===== config.mk =====
export PLATFORM = asap7
export DESIGN_NAME = inst_prefetch_buffer
export DESIGN_NICKNAME = d
export VERILOG_FILES = /design/src/rtl/inst_prefetch_buffer.sv
export SDC_FILE = /design/constraint.sdc
export NUM_CORES = 1
export LEC_CHECK = 0
export BUFFER_PORTS_ARGS = -buffer_cell BUFx4_ASAP7_75t_R
export CORE_ASPECT_RATIO = 1.25
export CORE_MARGIN = 1.2
export CORE_UTILIZATION = 65
export CORNER = BC
export CTS_CLUSTER_SIZE = 16
export DETAILED_ROUTE_END_ITERATION = 10
export PLACE_DENSITY = 0.88
export SLEW_MARGIN = 20
export SYNTH_ARGS = -nofsm -noshare
export SYNTH_HDL_FRONTEND = slang
export SYNTH_SLANG_ARGS = --single-unit
export TNS_END_PERCENT = 1

===== constraint.sdc =====
# times in ps, capacitances in fF
create_clock -name clk -period 1580 [get_ports clk]
set_input_delay 237 -clock clk [delete_from_list [all_inputs] [get_ports clk]]
set_output_delay 237 -clock clk [all_outputs]
set_load 2 [all_outputs]

===== src/rtl/inst_prefetch_buffer.sv =====
// inst_prefetch_buffer: sequential instruction fetcher with a small {pc, inst} FIFO
// and redirect flush, feeding the IF stage over a valid/ready handshake.
module inst_prefetch_buffer #(
    parameter int ADDR_LEN = 32,
    parameter int INSTR_LEN = 32,
    parameter int DEPTH = 4,
    parameter logic [ADDR_LEN-1:0] RESET_PC = '0
) (
    input  logic                 clk,
    input  logic                 rst,
    input  logic                 redirect_valid,
    input  logic [ADDR_LEN-1:0]  redirect_pc,
    input  logic                 if_ready,
    output logic                 if_valid,
    output logic [ADDR_LEN-1:0]  if_pc,
    output logic [INSTR_LEN-1:0] if_inst,
    output logic                 mem_req,
    output logic [ADDR_LEN-1:0]  mem_addr,
    input  logic                 mem_ack,
    input  logic [INSTR_LEN-1:0] mem_rdata
);
    localparam int PW = $clog2(DEPTH);
    localparam logic [PW:0] FULL = (PW+1)'(DEPTH);

    typedef enum logic [1:0] {IDLE, REQ, DROP} state_t;

    state_t state_q, state_d;
    logic [ADDR_LEN-1:0] fetch_pc_q, fetch_pc_d, addr_q, addr_d;
    logic [PW-1:0] wr_ptr_q, wr_ptr_d, rd_ptr_q, rd_ptr_d;
    logic [PW:0] count_q, count_d;
    logic [ADDR_LEN-1:0] pc_q [DEPTH];
    logic [ADDR_LEN-1:0] pc_d [DEPTH];
    logic [INSTR_LEN-1:0] inst_q [DEPTH];
    logic [INSTR_LEN-1:0] inst_d [DEPTH];
    logic push, pop;

    assign mem_req  = state_q != IDLE;
    assign mem_addr = addr_q;
    assign if_valid = count_q != '0;
    assign if_pc    = pc_q[rd_ptr_q];
    assign if_inst  = inst_q[rd_ptr_q];
    assign push     = state_q == REQ && mem_ack && !redirect_valid;
    assign pop      = if_valid && if_ready && !redirect_valid;

    always_comb begin
        state_d    = state_q;
        fetch_pc_d = fetch_pc_q;
        addr_d     = addr_q;
        case (state_q)
            IDLE: if (!redirect_valid && count_q < FULL) begin
                state_d = REQ;
                addr_d  = fetch_pc_q;
            end
            REQ: if (mem_ack) begin
                state_d    = IDLE;
                fetch_pc_d = addr_q + ADDR_LEN'(4);
            end else if (redirect_valid) begin
                state_d = DROP;
            end
            DROP: if (mem_ack) state_d = IDLE;
            default: state_d = IDLE;
        endcase
        if (redirect_valid) fetch_pc_d = redirect_pc;
    end

    always_ff @(posedge clk or posedge rst) begin
        if (rst) begin
            state_q    <= IDLE;
            fetch_pc_q <= RESET_PC;
            addr_q     <= RESET_PC;
        end else begin
            state_q    <= state_d;
            fetch_pc_q <= fetch_pc_d;
            addr_q     <= addr_d;
        end
    end

    // Redirect wins over same-cycle push and pop: the queue simply restarts empty.
    always_comb begin
        wr_ptr_d = wr_ptr_q;
        rd_ptr_d = rd_ptr_q;
        count_d  = count_q;
        pc_d     = pc_q;
        inst_d   = inst_q;
        if (redirect_valid) begin
            wr_ptr_d = '0;
            rd_ptr_d = '0;
            count_d  = '0;
        end else begin
            if (push) begin
                pc_d[wr_ptr_q]   = addr_q;
                inst_d[wr_ptr_q] = mem_rdata;
                wr_ptr_d         = wr_ptr_q + 1'b1;
            end
            if (pop) rd_ptr_d = rd_ptr_q + 1'b1;
            count_d = count_q + (PW+1)'(push) - (PW+1)'(pop);
        end
    end

    always_ff @(posedge clk or posedge rst) begin
        if (rst) begin
            wr_ptr_q <= '0;
            rd_ptr_q <= '0;
            count_q  <= '0;
            pc_q     <= '{default: '0};
            inst_q   <= '{default: '0};
        end else begin
            wr_ptr_q <= wr_ptr_d;
            rd_ptr_q <= rd_ptr_d;
            count_q  <= count_d;
            pc_q     <= pc_d;
            inst_q   <= inst_d;
        end
    end
endmodule


==> results.yml, run 1 <==
yosys:
  synth_cell_types: 29
  synth_seq_cells: 329
  synth_area_um2: 246
  syn_area_per_cell_um2: 0.148
  syn_inst: 1655
  ys_seq_area_share_pct: 50.8
  yosys_warnings: 1
clocking:
  clock-sinks: 329
  cts_hold_buf: 0
  htree_levels: 1
  path_clk_slew_ps: 11
  clock_latency_ps: 72
  clk_path_buf_depth: 3
  cts_tree: "done"
  cts-root-buf: "BUFx8"
  cts_buffers: 24
  cts_setup_buffers: 0
  cts.repair.resized: 0
cells_and_area:
  diodes: 0
  final_layout_size_suffix_gt1_share_pct: 33.2
  nets: 2138
  post-route-cell-area_um2: 282
  mostFrequentLayoutCells: "NAND2x1, DFFASRHQNx1, TIEHIx1"
  utilization_pct: 76.3
  final_common_cell: "NAND2x1"
  syn_to_final_growth_pct: 14.8
placement:
  post-place-ws_ps: 1016
  io_buffers: 166
  place_congestion: 0.545
  dp_hpwl_um: 2930
  post_dp_cell_area_um2: 274
routing:
  post_drt_wl_per_cell_um: 2.16
  drt-m2-wl_um: 1620
  drt-pass1-iter-count: 4
  wirelength_um: 4800
  route.detailed.drc: 0
  wl_m4_um: 655
  drtAntennaViolNets: 0
  wl_m3_um: 2430
  drtIter0Drc: 503
  avgViaCountPerCell: 7.39
  dr_total_vias: 16500
critical_path:
  cp_slowest_cell: "OA211x2"
  worst-path-max-fanout: 136
  critPathBufInv: 2
  worst_path_dominant_cell_family: "compound AO/OA/AOI/OAI gates"
  path_cells: "BUFx6f > OA211x2 > AO21x1 > BUFx4"
  cp_slowest_stage_delay_ps: 66
  cp-start-kind: "register"
  cp-end-kind: "output port"
  required_ps: 1343
  worst_ep_arrival_time_ps: 348
  critPathKind: "register to output port"
status:
  violations: "slew limit"
  status: "complete, but fails checks"
hold_path:
  holdCritPathClass: "register to register"
timing:
  rsz0062_at_grt: "false"
  fin_worst_skew_ps: 6.87
  fin_crit_sh_pct: 37.0
  timing.final.crit_period_ps: 585
  hold_violations: 0
  worst_pin_slew_ps: 470
  fin_ws_ps: 995
  slew_violations: 83
  relSlewSlack_pct: -46.8
  setup_viol: 0
  tns_ps: 0
  maxClockFrequency_mhz: 1710
die:
  core_um2: 370
  rows: 79
  start_util_pct: 66.5
  die_w_um: 19.8
  fp.dieH_um: 24.1
  die_area_um2: 478
  ios: 167
global_routing:
  grt.overflow.total: 0
  grt_pass1_wl_um: 7770
  grt_start_max_net_pins: 137
  grt_pass1_vias: 15100
  grt.total_usage_pct: 12.0
pwr:
  p_leak_nw: 152
  irDropWorstVdd_mv: 2.15
  cellPowerDensity_mw_per_mm2: 4940
  total_power_mw: 1.39
flow_run:
  maxCapViolCount: 0
sequential cells by signal, summed over array words and instances, names as in the netlist:
register and cells:
fetch_pc_q 32, wr_ptr_q 2, inst_q 128, rd_ptr_q 2, mem_addr 32, state_q 2
pc_q 128, count_q 3
worst paths after layout:
| check | startpoint | to | slack (ps) | cells after the start |
|---|---|---|---|---|
| min reg2reg | fetch_pc_q[14]$_DFFE_PP0P_ | mem_addr[14]$_DFFE_PP0P_ | 45 | 2 |
| max in group asynchronous | rst | pc_q[53]$_DFFE_PP0P_ | 1200 | 3 |
| max | rd_ptr_q[0]$_DFFE_PP0P_ | if_inst[5] | 995 | 4 |
| min in group asynchronous | rst | inst_q[83]$_DFFE_PP0P_ | 204 | 2 |
| max reg2reg | state_q[1]$_DFFE_PP0P_ | inst_q[51]$_DFFE_PP0P_ | 1123 | 6 |
| min | fetch_pc_q[14]$_DFFE_PP0P_ | mem_addr[14]$_DFFE_PP0P_ | 45 | 2 |
per-layer routing:
metal / track usage, % / part of all wire [%]
M2: 30.4 / 34
M6: 0 / 0
M3: 24.6 / 51
M5: 1.92 / 2.1
M4: 2.46 / 14
M7: 0 / 0
kinds of logic after synthesis:
family / after synthesis / synth area share [%]
AOI/OAI and AO/OA: 550 / 23.6
xor gates and xnor gates: 24 / 1.58
adders and majority gates: 1 / 0.0831
buffers and inverters: 242 / 5.76
DFF: 329 / 50.8
other: 1 / 0.0178
and+or+nand+nor: 508 / 18.2
synth_stat cells (all sizes together):
| cell | count | area share (%) |
|---|---|---|
| DFFASRHQN | 329 | 51 |
| XOR2 | 1 | 0.065 |
| OA211 | 69 | 3.3 |
| NAND2 | 363 | 13 |
| AOI21 | 3 | 0.14 |
| OR3 | 27 | 0.97 |
| AND3 | 15 | 0.53 |
| AO22 | 2 | 0.11 |
| AO221 | 15 | 0.89 |
| BUF | 119 | 3.6 |
| OR2 | 71 | 2.5 |
| AND2 | 9 | 0.32 |
| OA21 | 299 | 12 |
| AO21 | 81 | 2.9 |
| INV | 123 | 2.2 |
| XNOR2 | 23 | 1.5 |
| NOR2 | 10 | 0.36 |
| OA31 | 1 | 0.089 |
| TIEHI | 1 | 0.018 |
| FA | 1 | 0.083 |
| OR4 | 11 | 0.46 |
| OA22 | 1 | 0.059 |
| OR5 | 2 | 0.10 |
| OAI21 | 79 | 3.8 |
power breakdown:
part / internal, mW / leakage [nW] / switching (mW) / total [mW]
clock network: 0.136 / 7.71 / 0.109 / 0.246
registers: 0.441 / 41.0 / 0.0853 / 0.526
logic: 0.350 / 103 / 0.272 / 0.622
final cells by class:
| cell class | instances | area [um^2] |
|---|---|---|
| Clock buffer | 25 | 7.58 |
| Clock inverter | 1 | 0.102 |
| Fill cell | 1718 | 87.7 |
| Inverter | 123 | 5.44 |
| Multi-Input combinational cell | 1083 | 107 |
| Sequential cell | 329 | 125 |
| Tap cell | 158 | 4.61 |
| Tie cell | 329 | 14.4 |
| Timing Repair Buffer | 178 | 18.3 |
stage by stage:
step,hold slack (ps),cells
after global routing,46.4,2226
after CTS,45.0,2226
after global placement,46.7,2200
after floorplan,45.5,1983
after detailed placement,47.1,2200
final,44.6,2226
worst register-to-register path: stages, from the launching register on:
cell         delay, ps
DFFASRHQNx1         52
INVx1               16
OR3x1               78
OR4x2               50
BUFx6f              25
NAND2x1            198
OA21x2              22
(Power assumes the default switching activity.)
==> run 2: changes to the inputs <==
CORE_UTILIZATION = 60   (was 65)
PLACE_DENSITY = 0.82   (was 0.88)
clock period = 540 ps   (was 1580 ps; I/O delays follow)
==> results.yml, run 2 (synthesis results as in run 1) <==
clocking:
  clk_path_buf_depth: 3
  clock-sinks: 329
  cts_setup_buffers: 0
  clock_latency_ps: 73
  cts_hold_buf: 0
  htree_levels: 1
  cts-root-buf: "BUFx8"
  path_clk_slew_ps: 13
  cts_buffers: 24
  cts.repair.resized: 0
  cts_tree: "done"
critical_path:
  cp_slowest_stage_delay_ps: 53
  worstReg2RegEnd: "inst_q[123]$_DFFE_PP0P_"
  required_ps: 459
  cp-start-kind: "register"
  crit_start: "rd_ptr_q[0]$_DFFE_PP0P_"
  cp-end-kind: "output port"
  r2r_cells: 7
  worstSetupEndpoint: "if_pc[2]"
  worst-path-max-fanout: 108
  cp_slowest_cell: "OA211x2"
  cp_common_cell: "BUFx6f"
  worstReg2RegStart: "state_q[1]$_DFFE_PP0P_"
  worst_ep_arrival_time_ps: 337
  worst_path_dominant_cell_family: "buffers and inverters"
  path_cells: "BUFx6f > BUFx6f > OA211x2 > AO21x1 > BUFx4"
  cp.depth: 5
  r2r_slack_ps: 219
  critPathBufInv: 3
  critPathKind: "register to output port"
cells_and_area:
  mostFrequentLayoutCells: "NAND2x1, DFFASRHQNx1, TIEHIx1"
  utilization_pct: 70.3
  nets: 2151
  final_layout_size_suffix_gt1_share_pct: 33.6
  reg.largest.list: "inst_q (128), pc_q (128)"
  fill_cells: 2040
  final-instance-count-excl-fill: 2247
  syn_to_final_growth_pct: 15.7
  final_common_cell: "NAND2x1"
  post-route-cell-area_um2: 284
  diodes: 0
placement:
  post_dp_cell_area_um2: 276
  io_buffers: 166
  place_congestion: 0.554
  dp_hpwl_um: 3130
  placed_cells_incl_taps: 2219
die:
  die_w_um: 20.5
  fp.dieH_um: 25.0
  die_area_um2: 513
  rows: 83
  start_util_pct: 60.8
  core_um2: 404
  ios: 167
routing:
  drtIter0Drc: 417
  route.detailed.drc: 0
  post_drt_wl_per_cell_um: 2.18
  drt-pass1-iter-count: 4
  avgViaCountPerCell: 7.37
  wirelength_um: 4910
  dr_total_vias: 16600
  drtAntennaViolNets: 0
timing:
  maxClockFrequency_mhz: 2390
  worst_pin_slew_ps: 239
  fin_crit_sh_pct: 77.3
  fin_worst_skew_ps: 7.88
  timing.final.crit_period_ps: 418
  relSlewSlack_pct: 25.2
  hold_violations: 0
  slew_violations: 0
  setup_viol: 0
  rsz0062_at_grt: "false"
  tns_ps: 0
status:
  status: "completed"
global_routing:
  grt_start_max_net_pins: 137
  grt.overflow.total: 0
  grt_pass1_wl_um: 7820
  grt_pass1_vias: 15200
  grt.total_usage_pct: 11.5
pwr:
  irDropWorstVdd_mv: 5.67
  cellPowerDensity_mw_per_mm2: 14400
  total_power_mw: 4.08
  p_leak_nw: 154
hold_path:
  holdCritPathClass: "input pin to asynchronous set/reset pin"
flow_run:
  maxCapViolCount: 0
-- run 2: how the worst min path moves through the flow --
stage                               startpoint                         end  slack (ps)  cells past startpoint
finish                                     rst      inst_q[53]$_DFFE_PP0P_          11                      2
global route                               rst      inst_q[53]$_DFFE_PP0P_          11                      2
CTS                            redirect_pc[26]  fetch_pc_q[26]$_DFFE_PP0P_          26                      3
detailed placement  fetch_pc_q[19]$_DFFE_PP0P_    mem_addr[19]$_DFFE_PP0P_          47                      2
global placement    fetch_pc_q[31]$_DFFE_PP0P_    mem_addr[31]$_DFFE_PP0P_          47                      2
floorplan           fetch_pc_q[25]$_DFFE_PP0P_    mem_addr[25]$_DFFE_PP0P_          46                      2
-- run 2: final cells by class --
| class | count | area, um^2 | area share, % |
|---|---|---|---|
| Clock inverter | 1 | 0.102 | 0.0359 |
| Timing Repair Buffer | 191 | 20.2 | 7.10 |
| Multi-Input combinational cell | 1083 | 107 | 37.6 |
| Inverter | 123 | 5.48 | 1.93 |
| Tie cell | 329 | 14.4 | 5.06 |
| Sequential cell | 329 | 125 | 43.9 |
| Clock buffer | 25 | 7.58 | 2.67 |
| Tap cell | 166 | 4.84 | 1.70 |
-- run 2: report_power, final --
group | switching (mW) | internal [mW] | total, mW | leakage, nW
clock | 0.322 | 0.399 | 0.721 | 7.71
sequential | 0.251 | 1.29 | 1.54 | 41.0
combinational | 0.799 | 1.02 | 1.82 | 106
-- run 2: layer usage --
| metal | wire (um) | global-route usage (%) |
|---|---|---|
| M2 | 1670 | 27.7 |
| M3 | 2490 | 24.3 |
| M4 | 649 | 2.49 |
| M5 | 104 | 2.00 |
| M6 | 0 | 0 |
| M7 | 0 | 0 |
-- run 2: metrics by stage --
stage          setup WS (ps)  hold WS, ps
3_5_place_dp             189         47.1
5_1_grt                  120         10.7
4_1_cts                  136         25.6
3_3_place_gp             188         46.7
6_report                 122         11.4
2_1_floorplan            148         45.5
==> run 3: changes to the inputs <==
CORE_UTILIZATION = 54   (was 60)
PLACE_DENSITY = 0.78   (was 0.82)
clock period = 360 ps   (was 540 ps; I/O delays follow)
==> results.yml, run 3 (synthesis results as in run 1) <==
routing:
  route.detailed.drc: 0
  wl_m3_um: 2470
  wirelength_um: 4930
  drtIter0Drc: 352
  dr_total_vias: 16500
  drtAntennaViolNets: 0
  avgViaCountPerCell: 7.23
  drt-pass1-iter-count: 4
  drt-m2-wl_um: 1820
  post_drt_wl_per_cell_um: 2.16
  wl_m4_um: 555
timing:
  slew_violations: 0
  maxClockFrequency_mhz: 2840
  relSlewSlack_pct: 38.3
  worst_pin_slew_ps: 197
  fin_crit_sh_pct: 97.7
  rsz0062_at_grt: "false"
  timing.final.crit_period_ps: 352
  tns_ps: 0
  setup_viol: 0
  hold_violations: 0
  fin_worst_skew_ps: 7.21
critical_path:
  worst-path-max-fanout: 105
  cp.depth: 4
  cp-start-kind: "register"
  worstSetupEndpoint: "if_inst[6]"
  worstReg2RegEnd: "fetch_pc_q[31]$_DFFE_PP0P_"
  cp_slowest_cell: "OA211x2"
  required_ps: 306
  cp_slowest_stage_delay_ps: 55
  worstReg2RegStart: "mem_addr[5]$_DFFE_PP0P_"
  worst_path_dominant_cell_family: "compound AO/OA/AOI/OAI gates"
  r2r_cells: 6
  path_cells: "BUFx6f > OA211x2 > AO21x1 > BUFx4"
  worst_ep_arrival_time_ps: 298
  critPathBufInv: 2
  critPathKind: "register to output port"
  crit_start: "rd_ptr_q[0]$_DFFE_PP0P_"
  cp-end-kind: "output port"
  r2r_slack_ps: 85
clocking:
  cts_tree: "done"
  cts_buffers: 24
  cts.repair.resized: 0
  cts-root-buf: "BUFx8"
  clock_latency_ps: 71
  clock-sinks: 329
  htree_levels: 1
  path_clk_slew_ps: 12
  clk_path_buf_depth: 3
pwr:
  irDropWorstVdd_mv: 5.76
  comb_power_share_pct: 44.7
  clkPwrFrac_pct: 17.7
  switching_share_pct: 33.6
  p_switching_mw: 2.06
  p_int_mw: 4.06
  seq_power_share_pct: 37.7
  cellPowerDensity_mw_per_mm2: 21300
  p_leak_nw: 157
placement:
  post_dp_cell_area_um2: 277
  place_congestion: 0.544
  io_buffers: 166
  dp_hpwl_um: 3220
cells_and_area:
  diodes: 0
  multi_input_area_um2: 107
  post-route-cell-area_um2: 287
  mostFrequentLayoutCells: "NAND2x1, DFFASRHQNx1, TIEHIx1"
  reg.largest.list: "inst_q (128), pc_q (128)"
  final_common_cell: "NAND2x1"
  final_layout_size_suffix_gt1_share_pct: 34.5
  syn_to_final_growth_pct: 16.7
  final-seq-area_um2: 125
  fill_cells: 2305
  nets: 2179
die:
  die_area_um2: 564
  fp.dieH_um: 26.2
  core_um2: 446
  rows: 87
  die_w_um: 21.5
  start_util_pct: 55.0
  ios: 167
global_routing:
  grt_pass1_wl_um: 7870
  grt.overflow.total: 0
  grt.total_usage_pct: 10.4
  grt_start_max_net_pins: 106
  grt_pass1_vias: 15000
flow_run:
  maxCapViolCount: 0
status:
  status: "completed"
hold_path:
  holdCritPathClass: "input pin to register"
## run 3: cell types whose count changed in the layout (fill, tap and decap cells not counted)
| cell | change |
|---|---|
| BUFx3 | +1 |
| BUFx6f | +8 |
| INVx2 | +1 |
| INVx1 | -1 |
| BUFx2 | +20 |
| BUFx16f | -1 |
## run 3: cell type report
cell class                 instances  area share, %
inverter                         123           1.92
clock inverter                     1         0.0356
tie                              329           5.02
clock buffer                      25           2.64
timing repair buffer             219           7.87
tap                              174           1.77
sequential                       329           43.5
multi-input combinational       1083           37.3
## run 3: per-stage QoR
stage | hold slack, ps | std cells | utilization (%) | total power [mW] | worst slack (ps)
5_1_grt | 0.538 | 2283 | 64.2 | 6.32 | 3.95
4_1_cts | 0.0583 | 2275 | 64.0 | 6.14 | 28.5
3_3_place_gp | 46.8 | 2236 | 62.1 | 5.04 | 96.4
3_5_place_dp | 47.1 | 2236 | 62.1 | 5.06 | 93.5
6_report | 4.36 | 2283 | 64.2 | 6.12 | 8.38
2_1_floorplan | 45.5 | 1983 | - | 4.29 | 94.1
## run 3: power by group through the flow
stage,combinational [mW],clock (mW),sequential [mW]
finish,2.73,1.08,2.31
global route,2.86,1.13,2.33
CTS,2.75,1.09,2.31
detailed placement,2.73,0,2.33
global placement,2.71,0,2.33
floorplan,1.99,0,2.30
## run 3: worst min path at each step
stage,from,endpoint,slack [ps],depth (start not counted)
5_1_grt,mem_rdata[25],inst_q[57]$_DFFE_PP0P_,0.5,2
2_1_floorplan,fetch_pc_q[25]$_DFFE_PP0P_,mem_addr[25]$_DFFE_PP0P_,46,2
6_report,mem_rdata[30],inst_q[94]$_DFFE_PP0P_,4,2
4_1_cts,redirect_pc[11],fetch_pc_q[11]$_DFFE_PP0P_,0.06,2
3_5_place_dp,fetch_pc_q[9]$_DFFE_PP0P_,mem_addr[9]$_DFFE_PP0P_,47,2
3_3_place_gp,fetch_pc_q[9]$_DFFE_PP0P_,mem_addr[9]$_DFFE_PP0P_,47,2
## run 3: timing repair
item	4_1_cts	5_1_grt
hold buffers	13	7
setup buffers	0	0
endpoints found under the setup margin	0	27
endpoints found under the hold margin	20	8
## run 3: layer usage
| layer | track usage, % | part of all wire [%] |
|---|---|---|
| M2 | 25.8 | 37 |
| M3 | 21.2 | 50 |
| M4 | 2.31 | 11 |
| M5 | 1.57 | 1.7 |
| M6 | 0 | 0 |
| M7 | 0 | 0 |
